===== src/rtl/alu_mdu.sv =====
// alu_mdu: handshaked RV OP/OP-IMM ALU with iterative M-extension multiply/divide.
// Define ALU_MDU_EARLY_OUT_EN to finish zero-operand multiplies and div-by-zero/overflow in one cycle.
module alu_mdu #(
    parameter int XLEN   = 32,
    parameter int UNROLL = 1
) (
    input  logic            clk,
    input  logic            rst,
    input  logic            in_valid,
    output logic            in_ready,
    input  logic            op,
    input  logic            op_imm,
    input  logic [2:0]      funct3,
    input  logic [6:0]      funct7,
    input  logic [XLEN-1:0] a,
    input  logic [XLEN-1:0] b,
    output logic            out_valid,
    input  logic            out_ready,
    output logic [XLEN-1:0] t,
    output logic            illegal,
    output logic            busy
);
    localparam int S = XLEN / UNROLL;
    localparam int CW = $clog2(S) + 1;
    localparam int SW = $clog2(XLEN);
    localparam logic [CW-1:0] LAST = CW'(S - 1);

    typedef enum logic [1:0] {IDLE, MUL, DIV} state_t;

    state_t          state_q;
    logic [CW-1:0]   cnt_q;
    logic [1:0]      f3_q;
    logic [2*XLEN:0] acc_q, mul_d, div_d;
    logic [XLEN-1:0] mcand_q, t_q;
    logic            neg_q, rneg_q, dz_q, ov_q, ill_q;

    logic            is_m, legal_op, legal_imm, illegal_d, a_neg, b_neg, accept, early;
    logic [XLEN-1:0] mag_a, mag_b, base_res, early_res, res_d, mul_res, div_res, quo, rem;
    logic [2*XLEN-1:0] prod;
    logic [SW-1:0]   shamt;

    assign is_m      = op && funct7 == 7'b0000001;
    assign legal_op  = op && (funct7 == 7'b0 || (funct7 == 7'b0100000 && (funct3 == 3'b000 || funct3 == 3'b101)));
    assign legal_imm = !op && op_imm && funct7 != 7'b0000001 &&
                       (funct3 != 3'b101 || funct7 == 7'b0 || funct7 == 7'b0100000);
    assign illegal_d = !(is_m || legal_op || legal_imm);
    assign shamt     = b[SW-1:0];
    assign accept    = in_valid && in_ready;

    // Signedness per funct3: MUL/MULH/MULHSU take a signed, MUL/MULH take b signed; DIV/REM both signed.
    assign a_neg = a[XLEN-1] && (funct3[2] ? !funct3[0] : funct3[1:0] != 2'b11);
    assign b_neg = b[XLEN-1] && (funct3[2] ? !funct3[0] : !funct3[1]);
    assign mag_a = a_neg ? -a : a;
    assign mag_b = b_neg ? -b : b;

    always_comb begin
        base_res = '0;
        case (funct3)
            3'b000:  base_res = (op && funct7[5]) ? a - b : a + b;
            3'b001:  base_res = a << shamt;
            3'b010:  base_res = {{(XLEN-1){1'b0}}, $signed(a) < $signed(b)};
            3'b011:  base_res = {{(XLEN-1){1'b0}}, a < b};
            3'b100:  base_res = a ^ b;
            3'b101:  base_res = funct7[5] ? $unsigned($signed(a) >>> shamt) : a >> shamt;
            3'b110:  base_res = a | b;
            default: base_res = a & b;
        endcase
    end

`ifdef ALU_MDU_EARLY_OUT_EN
    logic ovf;
    assign ovf       = !funct3[0] && a == {1'b1, {(XLEN-1){1'b0}}} && &b;
    assign early     = is_m && (funct3[2] ? (b == '0 || ovf) : (a == '0 || b == '0));
    assign early_res = !funct3[2] ? '0 : b == '0 ? (funct3[1] ? a : '1) : (funct3[1] ? '0 : a);
`else
    assign early     = 1'b0;
    assign early_res = '0;
`endif

    assign res_d = illegal_d ? '0 : is_m ? early_res : base_res;

    // acc_q holds {carry, hi, multiplier} for MUL and {remainder, quotient} for DIV.
    always_comb begin
        mul_d = acc_q;
        div_d = acc_q;
        for (int i = 0; i < UNROLL; i++) begin
            if (mul_d[0]) mul_d[2*XLEN:XLEN] = mul_d[2*XLEN:XLEN] + {1'b0, mcand_q};
            mul_d = mul_d >> 1;
            div_d = div_d << 1;
            if (div_d[2*XLEN:XLEN] >= {1'b0, mcand_q}) begin
                div_d[2*XLEN:XLEN] = div_d[2*XLEN:XLEN] - {1'b0, mcand_q};
                div_d[0] = 1'b1;
            end
        end
    end

    assign prod    = neg_q ? -mul_d[2*XLEN-1:0] : mul_d[2*XLEN-1:0];
    assign mul_res = f3_q == 2'b00 ? prod[XLEN-1:0] : prod[2*XLEN-1:XLEN];
    assign quo     = dz_q ? '1 : neg_q ? -div_d[XLEN-1:0] : div_d[XLEN-1:0];
    assign rem     = rneg_q ? -div_d[2*XLEN-1:XLEN] : div_d[2*XLEN-1:XLEN];
    assign div_res = f3_q[1] ? rem : quo;

    always_ff @(posedge clk) begin
        if (rst) begin
            state_q <= IDLE;
            cnt_q   <= '0;
            t_q     <= '0;
            ill_q   <= 1'b0;
            ov_q    <= 1'b0;
        end else begin
            if (ov_q && out_ready) ov_q <= 1'b0;
            if (state_q == IDLE) begin
                if (accept && is_m && !early) begin
                    state_q <= funct3[2] ? DIV : MUL;
                    cnt_q   <= '0;
                    f3_q    <= funct3[1:0];
                    acc_q   <= {{(XLEN+1){1'b0}}, funct3[2] ? mag_a : mag_b};
                    mcand_q <= funct3[2] ? mag_b : mag_a;
                    neg_q   <= a_neg ^ b_neg;
                    rneg_q  <= a_neg;
                    dz_q    <= b == '0;
                end else if (accept) begin
                    t_q   <= res_d;
                    ill_q <= illegal_d;
                    ov_q  <= 1'b1;
                end
            end else begin
                acc_q <= state_q == MUL ? mul_d : div_d;
                cnt_q <= cnt_q + 1'b1;
                if (cnt_q == LAST) begin
                    state_q <= IDLE;
                    t_q     <= state_q == MUL ? mul_res : div_res;
                    ill_q   <= 1'b0;
                    ov_q    <= 1'b1;
                end
            end
        end
    end

    assign in_ready  = state_q == IDLE && (!ov_q || out_ready);
    assign out_valid = ov_q;
    assign t         = t_q;
    assign illegal   = ill_q;
    assign busy      = state_q != IDLE;
endmodule


===== config.mk =====
export PLATFORM = asap7
export DESIGN_NAME = alu_mdu
export DESIGN_NICKNAME = d
export VERILOG_FILES = /design/src/rtl/alu_mdu.sv
export SDC_FILE = /design/constraint.sdc
export NUM_CORES = 1
export LEC_CHECK = 0
export ABC_AREA = 1
export BUFFER_PORTS_ARGS = -buffer_cell BUFx2_ASAP7_75t_R
export CORE_MARGIN = 3
export CORE_UTILIZATION = 45
export CORNER = TC
export DETAILED_ROUTE_END_ITERATION = 7
export SLEW_MARGIN = 10
export SYNTH_ARGS = -nofsm -noshare
export SYNTH_HDL_FRONTEND = slang
export SYNTH_SLANG_ARGS = --single-unit

===== constraint.sdc =====
# times in ps, capacitances in fF
create_clock -name clk -period 1490 [get_ports clk]
set_input_delay 74.5 -clock clk [delete_from_list [all_inputs] [get_ports clk]]
set_output_delay 74.5 -clock clk [all_outputs]
set_load 10 [all_outputs]

After elaboration in Yosys (flattened, before gate mapping)
Index checks and enable logic that the tools add are counted.

operators by class
  equality and inequality tests = 16
  mux-type cells = 43
  $lt $le $gt $ge = 3
  shifts and indexed selects = 3
  reduce and logical (&&, ||, !) cells = 36
  $add $sub $neg = 10
  bitwise gates (word level) = 5

operator list
  operator                                                        count
  32-bit 2-to-1 mux                                               18
  32-bit one-hot mux with 7 select lines                          1
  65-bit 2-to-1 mux                                               3
  32-bit negator                                                  4
  33-bit 2-to-1 mux                                               2
  32-bit < comparator                                             2
  64-bit 2-to-1 mux                                               1
  64-bit negator                                                  1
  33-bit by 32-bit adder with 33-bit output                       1
  33-bit by 32-bit greater-or-equal comparator with 1-bit output  1
  33-bit by 32-bit subtractor with 33-bit output                  1
  32-bit adder                                                    1
  32-bit AND                                                      1
  32-bit zero test                                                1
  32-bit bitwise OR                                               1
  32-bit by 5-bit << shifter with 32-bit output                   1
  32-bit by 5-bit right shift with 32-bit output                  1
  32-bit by 5-bit >>> shifter with 32-bit output                  1
  32-bit subtractor                                               1
  32-bit bitwise XOR                                              1
  1-bit logical AND                                               13
  1-bit 2-to-1 mux                                                12
  6-bit 2-to-1 mux                                                2
  3-bit equality test, second input constant                      3
  other kinds (21)                                                42

word-level totals
  input bits = 80
  register bits after elaboration = 144

Logic depth before layout (Yosys ltp)
Gate-level depths: netlist of run 1.

  depth in word-level cells = 11
  depth in mapped cells = 26
  depth with buffers taken out = 23

Worst setup path before layout of run 1
No wires, ideal clock.

  path kind = register to register
  from = reg acc_q[31]
  to = reg t_q[30], in the netlist t[30]
  setup time = 20.6 ps
  buffers on the path = 2
  data arrival time = 560.4 ps
  stages on the path, launching flop included = 24
  setup slack = 909.0 ps
  data required time = 1469.4 ps
  clock period less this slack = 581.0 ps
  cell sequence = DFFHQNx1 INVx1 NOR2x1 FAx1 INVx1 NOR2x1 OAI21x1 OAI21x1 AOI21x1 OAI21x1 BUFx6f NOR2x2 BUFx6f NAND2x1 OAI21x1 NOR2x1 AND2x2 NAND2x1 NAND2x1 NAND3x1 AND2x2 OAI21x1 NAND2x1 AOI21x1

on the way
  longest elaborated chain between the ends = 9

ends and longest elaborated chain
  item                                                            line  source
  from (decl)                                                     33    logic [2*XLEN:0] acc_q, mul_d, div_d;
  from (signal assigned)                                          117   acc_q <= {{(XLEN+1){1'b0}}, funct3[2] ? mag_a : mag_b};
  from (signal assigned)                                          128   acc_q <= state_q == MUL ? mul_d : div_d;
  33-bit by 32-bit greater-or-equal comparator with 1-bit output  90    if (div_d[2*XLEN:XLEN] >= {1'b0, mcand_q}) begin
  1-bit 2-to-1 mux                                                90
  32-bit negator                                                  99    assign quo = dz_q ? '1 : neg_q ? -div_d[XLEN-1:0] : div_d[XLEN-1:0];
  32-bit 2-to-1 mux (2 in a row)                                  99
  32-bit 2-to-1 mux                                               101   assign div_res = f3_q[1] ? rem : quo;
  32-bit 2-to-1 mux *                                             132   t_q <= state_q == MUL ? mul_res : div_res;
  32-bit 2-to-1 mux *                                             130   if (cnt_q == LAST) begin
  32-bit 2-to-1 mux *                                             112   if (state_q == IDLE) begin
  to (signal assigned)                                            123   t_q <= res_d;
  to (signal assigned)                                            132
  to (decl)                                                       34    logic [XLEN-1:0] mcand_q, t_q;

Mark *: on every way between the ends. The rest lies on a longest branch, timed or not. The select of a mux whose other input is x is not followed.
A chain may end at the register's enable or synchronous reset.

Final worst setup path of run 1
  from = reg acc_q[31]
  to = reg t_q[11], in the netlist t[11]

Same word-level chain as after synthesis.

==> impl_metrics.env, run 1 <==
export IMPL_cp_max_fo=41
export IMPL_yosys_cell_types_count=47
export IMPL_period_share_pct=54.8
export IMPL_drtPass1Iterations=6
export IMPL_num_nets_final=4531
export IMPL_fp_dieW_um=38.0
export IMPL_die_h_um=38.0
export IMPL_place_hpwl_um=12900
export IMPL_setup_viol=0
export IMPL_fillCellCount=5911
export IMPL_yosysMostFrequentCell="INVx1"
export IMPL_routed_wl_m4_um=1510
export IMPL_ys_top_cells_by_area="NOR2x1 (11%), AO21x1 (10%), NAND2x1 (9.8%)"
export IMPL_syn_area_per_cell_um2=0.101
export IMPL_wl_m3_um=7930
export IMPL_finalHoldViolations=0
export IMPL_dieArea_um2=1450
export IMPL_routed_wl_um=15600
export IMPL_grt_setup_unrepaired="no"
export IMPL_yosys_warnings=1
export IMPL_period_needed_ps=817
export IMPL_cp_start_kind="register"
export IMPL_p_per_area_nw_per_um2=1670
export IMPL_cts_root_buf="BUFx8"
export IMPL_p_leak_nw=389
export IMPL_min_path_cells=3
export IMPL_grt_max_degree=80
export IMPL_rr_worst_depth=19
export IMPL_cp_arrival_ps=884
export IMPL_worstSetupPathType="reg2reg"
export IMPL_port_buffer_count=115
export IMPL_clockBufferDepth=2
export IMPL_hold_class="in2reg"
export IMPL_synthTopCellsByCount="INVx1 (558), NOR2x1 (555), AO21x1 (529)"
export IMPL_grt_ovfl_total=0
export IMPL_netlist_area_um2=462
export IMPL_synth_top_cell_by_area="NOR2x1"
export IMPL_wl_m2_um=5260
export IMPL_finClkSkew_ps=11.4
export IMPL_syn_instance_count=4573
export IMPL_areaGrowthSynthToFinish_pct=1.02
export IMPL_cp_required_ps=1557
export IMPL_end_kind="register"
export IMPL_gp_congestion=0.675
export IMPL_vias=39907
export IMPL_wire_per_inst_um=3.28
export IMPL_ant_nets=0
export IMPL_outcome="finished, final reports clean"
export IMPL_core_um2=1010
export IMPL_cts_tree="built"
export IMPL_syn_nets=4657
export IMPL_maxSlewHeadroom_pct=20.9
export IMPL_grt_pass1_wl_um=21800
export IMPL_worst_slew_pin_slew_ps=253
export IMPL_maxCapViolCount=0
export IMPL_async_reset_ff_share_pct=0
export IMPL_htreeDepth=4
export IMPL_antenna_cells=0
export IMPL_std_cell_rows=117
export IMPL_timing_setup_tns_ps=0
export IMPL_total_power_mw=0.777
export IMPL_ioPinCount=116
export IMPL_clock_fmax_ghz=1.22
export IMPL_first_global_vias=34428
export IMPL_grt_util_all_layers_pct=12.4
export IMPL_synth_top_cell_area_share_pct=10.5
export IMPL_start_util_pct=45.7
export IMPL_yosys_register_bits=144
export IMPL_drc_errors=0
export IMPL_cts_hold_buf=0
export IMPL_vdd_ir_drop_worst_mv=0.997
export IMPL_clkSlewWorstSetupHoldPaths_ps=15
export IMPL_drive_above_1_share_pct=24.1
export IMPL_clock_latency_ps=86
export IMPL_cts_sinks=144
export IMPL_synth_seq_area_share_pct=9.09
export IMPL_postCtsSetupBuffers=0
export IMPL_drtIter0Drc=797
export IMPL_viasPerCell=8.40
export IMPL_slew_viol_final=0
export IMPL_numCtsBuffers=17
export IMPL_ys_flop_type="DFFHQNx1"
export IMPL_cts_resized_gates=0
==> kinds of logic (layout without fill, tap and decap cells) <==
group,Yosys count,in the layout,share of synthesized area [%]
simple gates,1713,1713,34.1
flops,144,144,9.09
buf+inv,868,754,10.7
xor+xnor,235,235,8.18
compound gates,1595,1595,37.3
fa+ha+maj,18,18,0.575
==> worst max-delay path, stage by stage, from the launching register on <==
cell	delay (ps)
DFFHQNx1	67
INVx1	49
NOR2x1	34
FAx1	29
INVx1	22
NOR2x1	17
OAI21x1	18
OAI21x1	31
AOI21x1	31
OAI21x1	17
BUFx3	52
NOR2x2	94
AO21x2	109
INVx2	87
OA21x2	43
NOR2x1	10
AO21x1	28
NAND2x1	13
OAI21x1	14
AOI21x1	13
==> placed cells by master, fill, tap and decap left out, drive strengths merged, types with 5 or more instances in the layout <==
master and count:
OR4 16, OAI21 279, OA21 204, AO221 44, NAND2 538, NOR2 566, XNOR2 48, NAND3 35
AOI221 5, OR3 85, AO32 25, DFFHQN 144, AOI22 36, AND3 119, OR2 20, AO22 20
OA22 16, XOR2 187, AND4 14, OA211 75, OAI22 19, AOI211 11, BUF 171, AO21 530
AOI21 331, AND2 277, INV 579, MAJ 14, NOR3 38
==> state kept, by name, indices dropped and copies added (netlist names) <==
signal     cells
acc_q         65
dz_q           1
neg_q          1
cnt_q          6
mcand_q       32
t             32
illegal        1
f3_q           2
out_valid      1
state_q        2
rneg_q         1
==> through the flow <==
| step | utilization [%] | worst slack, ps | cells | hold slack, ps | instance area [µm²] |
|---|---|---|---|---|---|
| floorplan | - | 909 | 4573 | 54.5 | 462 |
| global placement | 45.3 | 694 | 4721 | 56.9 | 458 |
| detailed placement | 45.3 | 688 | 4721 | 57.1 | 458 |
| CTS | 46.2 | 684 | 4752 | 19.4 | 466 |
| global route | 46.2 | 646 | 4752 | 23.4 | 466 |
| finish | 46.2 | 673 | 4752 | 25.9 | 466 |
==> final cells by class <==
| class | count | area, µm² | area share (%) |
|---|---|---|---|
| tap | 293 | 8.54 | 1.83 |
| clock buffer | 22 | 6.71 | 1.44 |
| inverter | 574 | 25.6 | 5.48 |
| timing repair buffer | 149 | 11.4 | 2.45 |
| clock inverter | 9 | 1.79 | 0.384 |
| multi-input combinational | 3561 | 370 | 79.4 |
| sequential | 144 | 42.0 | 9.01 |
==> final timing paths <==
kind                                             end                 from  slack (ps)
worst max-delay path              t[11]$_SDFFE_PP0P_  acc_q[31]$_DFFE_PP_         673
worst min-delay path            out_valid$_SDFF_PP0_            out_ready          26
worst max register to register    t[11]$_SDFFE_PP0P_  acc_q[31]$_DFFE_PP_         673
worst min register to register   acc_q[16]$_DFFE_PP_  acc_q[16]$_DFFE_PP_          58
==> power by group <==
group          switching (mW)  internal [mW]  leakage [nW]  total [mW]
Clock                  0.0624         0.0999          11.8       0.162
Combinational           0.286          0.176           345       0.462
Sequential             0.0227          0.130          32.2       0.152
Total                   0.371          0.405           389       0.777
==> layer usage <==
layer | vias to the layer above | part of all wire (%) | track usage (%)
M1 | 14879 | - | -
M2 | 22126 | 34 | 25.9
M3 | 2567 | 51 | 27.0
M4 | 329 | 9.7 | 2.34
M5 | 4 | 5.5 | 4.32
M6 | 2 | 0 | 0
M7 | - | 0.058 | 0.0614
Note: power is estimated with default switching activity, not from simulation.
==> inputs of run 2 (changes only) <==
- clock period: 1490 -> 810 ps (I/O delays scaled with it)
==> impl_metrics.env, run 2 (synthesized netlist as in run 1, its figures left out) <==
export IMPL_outcome="finished, final reports clean"
export IMPL_viasPerCell=8.34
export IMPL_cp_max_fo=17
export IMPL_p_per_area_nw_per_um2=3010
export IMPL_grt_ovfl_total=0
export IMPL_antenna_cells=0
export IMPL_first_global_vias=34448
export IMPL_grt_max_degree=80
export IMPL_cts_sinks=144
export IMPL_cts_root_buf="BUFx8"
export IMPL_cts_hold_buf=2
export IMPL_num_nets_final=4546
export IMPL_drtIter0Drc=680
export IMPL_finalHoldViolations=0
export IMPL_gp_congestion=0.675
export IMPL_std_cell_rows=117
export IMPL_worstSetupPathType="reg2reg"
export IMPL_fp_dieW_um=38.0
export IMPL_dieArea_um2=1450
export IMPL_fin_ws_ps=113
export IMPL_ant_nets=0
export IMPL_htreeDepth=4
export IMPL_numCtsBuffers=17
export IMPL_layout_commonest_cell="NOR2x1"
export IMPL_finClkSkew_ps=12.5
export IMPL_drc_errors=0
export IMPL_vias=39777
export IMPL_core_um2=1010
export IMPL_maxCapViolCount=0
export IMPL_pre_cts_slack_ps=129
export IMPL_period_share_pct=86.1
export IMPL_grt_pass1_wl_um=21700
export IMPL_regMostFlops="acc_q"
export IMPL_p_leak_nw=391
export IMPL_postCtsSetupBuffers=0
export IMPL_cp_required_ps=883
export IMPL_fillCellCount=5931
export IMPL_setup_viol=0
export IMPL_fin_util_pct=46.3
export IMPL_end_kind="register"
export IMPL_drive_above_1_share_pct=24.3
export IMPL_cp_start_kind="register"
export IMPL_largest_reg_flops=65
export IMPL_maxSlewHeadroom_pct=22.3
export IMPL_wire_per_inst_um=3.25
export IMPL_areaGrowthSynthToFinish_pct=1.16
export IMPL_clkSlewWorstSetupHoldPaths_ps=15
export IMPL_drtPass1Iterations=6
export IMPL_worst_slew_pin_slew_ps=249
export IMPL_final_cell_mix="NOR2x1 (555), INVx1 (549), AO21x1 (529), NAND2x1 (519), AOI21x1 (331)"
export IMPL_port_buffer_count=115
export IMPL_clock_fmax_ghz=1.43
export IMPL_timing_setup_tns_ps=0
export IMPL_vdd_ir_drop_worst_mv=1.95
export IMPL_slew_viol_final=0
export IMPL_start_util_pct=45.7
export IMPL_die_h_um=38.0
export IMPL_grt_util_all_layers_pct=12.3
export IMPL_routed_wl_um=15500
export IMPL_clockBufferDepth=2
export IMPL_cts_tree="built"
export IMPL_clock_latency_ps=87
export IMPL_grt_setup_unrepaired="no"
export IMPL_place_hpwl_um=12900
export IMPL_hold_class="in2reg"
export IMPL_cts_resized_gates=0
export IMPL_total_power_mw=1.41
export IMPL_period_needed_ps=697
export IMPL_cp_arrival_ps=770
export IMPL_ioPinCount=116
-- run 2: cell types whose count changed in the layout (fill, tap and decap cells not counted), sizes merged --
cell,before,now
CKINVDC,4,3
INV,579,583
BUF,171,183
-- run 2: cell type report --
class                   instances  area (µm²)  share of cell area [%]
well taps                     293        8.54                    1.83
clock inverters                12        1.84                   0.393
multi-input cells            3561         370                    79.3
repair buffers                164        12.9                    2.76
inverters                     574        25.6                    5.48
clock buffers                  19        5.86                    1.25
flip-flops and latches        144        42.0                    8.99
-- run 2: power by group --
part / total, mW / internal (mW) / switching, mW
Clock: 0.278 / 0.163 / 0.115
Combinational: 0.847 / 0.324 / 0.522
Sequential: 0.281 / 0.238 / 0.0422
Total: 1.41 / 0.725 / 0.679
-- run 2: final timing paths --
kind | from | end | slack (ps) | cells past startpoint
setup / recovery | acc_q[31]$_DFFE_PP_ | t[21]$_SDFFE_PP0P_ | 113 | 21
setup reg to reg | acc_q[31]$_DFFE_PP_ | t[21]$_SDFFE_PP0P_ | 113 | 21
hold / removal | out_ready | out_valid$_SDFF_PP0_ | 4 | 4
hold reg to reg | acc_q[16]$_DFFE_PP_ | acc_q[16]$_DFFE_PP_ | 57 | 1
-- run 2: through the flow --
step	cell area, µm²	hold slack, ps	std cells
after global routing	467	1.97	4767
after floorplan	462	48.7	4573
final	467	3.97	4767
after detailed placement	459	56.0	4734
after CTS	467	2.11	4767
after global placement	459	55.9	4734
-- run 2: worst max-delay path, cell delays in order (launching register included) --
cell and delay (ps):
DFFHQNx1 66, INVx1 49, NOR2x1 35, FAx1 30, INVx1 23, NOR2x1 16
OAI21x1 17, OAI21x1 31, AOI21x1 27, OAI21x1 25, BUFx3 54, NOR3x1 26
NOR2x1 27, NOR2x1 29, NAND2x1 25, NOR2x1 30, AOI21x1 44, NOR2x1 32
XOR2x2 41, NOR2x1 11, OAI21x1 19, AOI21x1 14
-- run 2: per-layer routing --
layer  global-route usage, %  up-vias  wire length [µm]  share of wire (%)
M1                         -    14913                 -                  -
M2                      25.4    22151              5180                 33
M3                      27.1     2405              7980                 52
M4                      2.55      298              1520                9.8
M5                      4.02        6               792                5.1
M6                   0.00420        4                 3              0.019
M7                    0.0882        -                17               0.11
==> inputs of run 3 (changes only) <==
- CORE_ASPECT_RATIO: unset -> 0.7
- PLACE_DENSITY: unset -> 0.73
==> impl_metrics.env, run 3 (synthesized netlist as in run 1, its figures left out) <==
export IMPL_period_share_pct=90.9
export IMPL_dieArea_um2=1450
export IMPL_cts_sinks=144
export IMPL_grt_ovfl_total=0
export IMPL_viasPerCell=8.78
export IMPL_maxSlewHeadroom_pct=17.1
export IMPL_place_hpwl_um=12400
export IMPL_port_buffer_count=115
export IMPL_core_um2=1010
export IMPL_clock_fmax_ghz=1.36
export IMPL_start_util_pct=45.6
export IMPL_grt_setup_unrepaired="no"
export IMPL_grt_max_degree=80
export IMPL_numCtsBuffers=17
export IMPL_power_switching_mw=0.673
export IMPL_crit_buf_inv=3
export IMPL_switching_share_pct=47.9
export IMPL_vias=41430
export IMPL_finalHoldViolations=0
export IMPL_maxCapViolCount=0
export IMPL_p_per_area_nw_per_um2=3020
export IMPL_intPower_mw=0.732
export IMPL_postCtsSetupBuffers=0
export IMPL_routed_wl_um=15100
export IMPL_grt_util_all_layers_pct=11.9
export IMPL_path_common_cell="OAI21x1"
export IMPL_routed_wl_m4_um=3290
export IMPL_crit_chain="INVx1 -> NOR2x1 -> FAx1 -> INVx1 -> NOR2x1 -> OAI21x1 -> OAI21x1 -> AOI21x1 -> OAI21x1 -> NOR2x2 -> AO21x2 -> INVx2 -> OA21x2 -> NOR2x1 -> AO21x1 -> NAND2x1 -> OAI21x1 -> AOI21x1"
export IMPL_ant_nets=0
export IMPL_wl_m2_um=5010
export IMPL_dpl_cell_count=4683
export IMPL_cpPeakStageDelay_ps=107
export IMPL_cts_resized_gates=0
export IMPL_cp_arrival_ps=801
export IMPL_timing_setup_tns_ps=0
export IMPL_fin_ws_ps=73.9
export IMPL_end_kind="register"
export IMPL_htreeDepth=4
export IMPL_pwr_share_clk_pct=19.6
export IMPL_slew_viol_final=0
export IMPL_gp_congestion=0.706
export IMPL_cp_start_kind="register"
export IMPL_layout_commonest_cell="NOR2x1"
export IMPL_cts_hold_buf=3
export IMPL_drive_above_1_share_pct=24.3
export IMPL_instances_no_fill=4717
export IMPL_cp_max_fo=41
export IMPL_antenna_cells=0
export IMPL_outcome="finished, final reports clean"
export IMPL_worstSetupPathType="reg2reg"
export IMPL_finClkSkew_ps=8.71
export IMPL_slowest_stage="AO21x2"
export IMPL_first_global_vias=34555
export IMPL_final_cell_mix="NOR2x1 (555), INVx1 (549), AO21x1 (529), NAND2x1 (519), AOI21x1 (331)"
export IMPL_fp_dieW_um=44.3
export IMPL_num_nets_final=4543
export IMPL_drtPass1Iterations=6
export IMPL_clockBufferDepth=2
export IMPL_clkSlewWorstSetupHoldPaths_ps=16
export IMPL_seqPwrFrac_pct=19.9
export IMPL_cts_tree="built"
export IMPL_wl_m3_um=6320
export IMPL_comb_power_share_pct=60.6
export IMPL_vdd_ir_drop_worst_mv=1.82
export IMPL_regMostFlops="acc_q"
export IMPL_largest_reg_flops=65
export IMPL_p_leak_nw=390
export IMPL_pre_cts_slack_ps=94.7
export IMPL_drtIter0Drc=944
export IMPL_cp_required_ps=875
export IMPL_worst_slew_pin_slew_ps=265
export IMPL_clock_latency_ps=84
export IMPL_ioPinCount=116
export IMPL_die_h_um=32.8
export IMPL_hold_class="in2reg"
export IMPL_period_needed_ps=736
export IMPL_crit_family="compound AO/OA/AOI/OAI gates"
export IMPL_drc_errors=0
export IMPL_std_cell_rows=98
export IMPL_cts_root_buf="BUFx8"
export IMPL_wire_per_inst_um=3.21
export IMPL_grt_pass1_wl_um=21400
export IMPL_setup_viol=0
export IMPL_areaGrowthSynthToFinish_pct=0.628
## run 3: cell count changes in the layout (fill, tap and decap cells not counted), sizes merged
cell / previous run / this run
INV: 583 / 582
BUF: 183 / 184
CKINVDC: 3 / 0
## run 3: path summary, 6_finish.rpt
| path | startpoint | depth (start not counted) | to | slack (ps) |
|---|---|---|---|---|
| max reg2reg | acc_q[31]$_DFFE_PP_ | 18 | t[11]$_SDFFE_PP0P_ | 74 |
| max | acc_q[31]$_DFFE_PP_ | 18 | t[11]$_SDFFE_PP0P_ | 74 |
| min | out_ready | 4 | out_valid$_SDFF_PP0_ | 7 |
| min reg2reg | acc_q[16]$_DFFE_PP_ | 1 | acc_q[16]$_DFFE_PP_ | 58 |
## run 3: layout make-up
cell class / instances / area (µm²)
fillers: 5257 / 547
multi-input cells: 3561 / 370
flip-flops and latches: 144 / 42.0
inverters: 574 / 25.6
repair buffers: 161 / 12.5
well taps: 246 / 7.17
clock buffers: 23 / 6.42
clock inverters: 8 / 0.583
## run 3: through the flow
step / total power [mW] / util (%) / instance area (µm²) / hold slack (ps)
finish: 1.40 / 45.9 / 465 / 7.21
global placement: 1.11 / 45.2 / 457 / 57.2
floorplan: 1.02 / - / 462 / 48.7
CTS: 1.39 / 45.9 / 465 / 1.28
detailed placement: 1.12 / 45.2 / 457 / 57.3
global route: 1.44 / 45.9 / 465 / 5.44
## run 3: layer usage
layer,share of wire [%],GRT usage (%)
M2,33,27.8
M3,42,20.9
M4,22,7.65
M5,2.8,2.06
M6,0.69,0.308
M7,0,0
## run 3: power groups by stage
stage	combinational (mW)	clock [mW]	sequential (mW)
global placement	0.827	0	0.284
global route	0.875	0.280	0.281
finish	0.851	0.275	0.279
detailed placement	0.832	0	0.285
floorplan	0.760	0	0.257
CTS	0.835	0.273	0.279
## run 3: worst reg2reg max path: cells and delay by family (launching register included)
kind	cells	stage delay (ps)
buf+inv	3	165
simple gates	5	139
compound gates	9	321
fa+ha+maj	1	30
flops	1	65
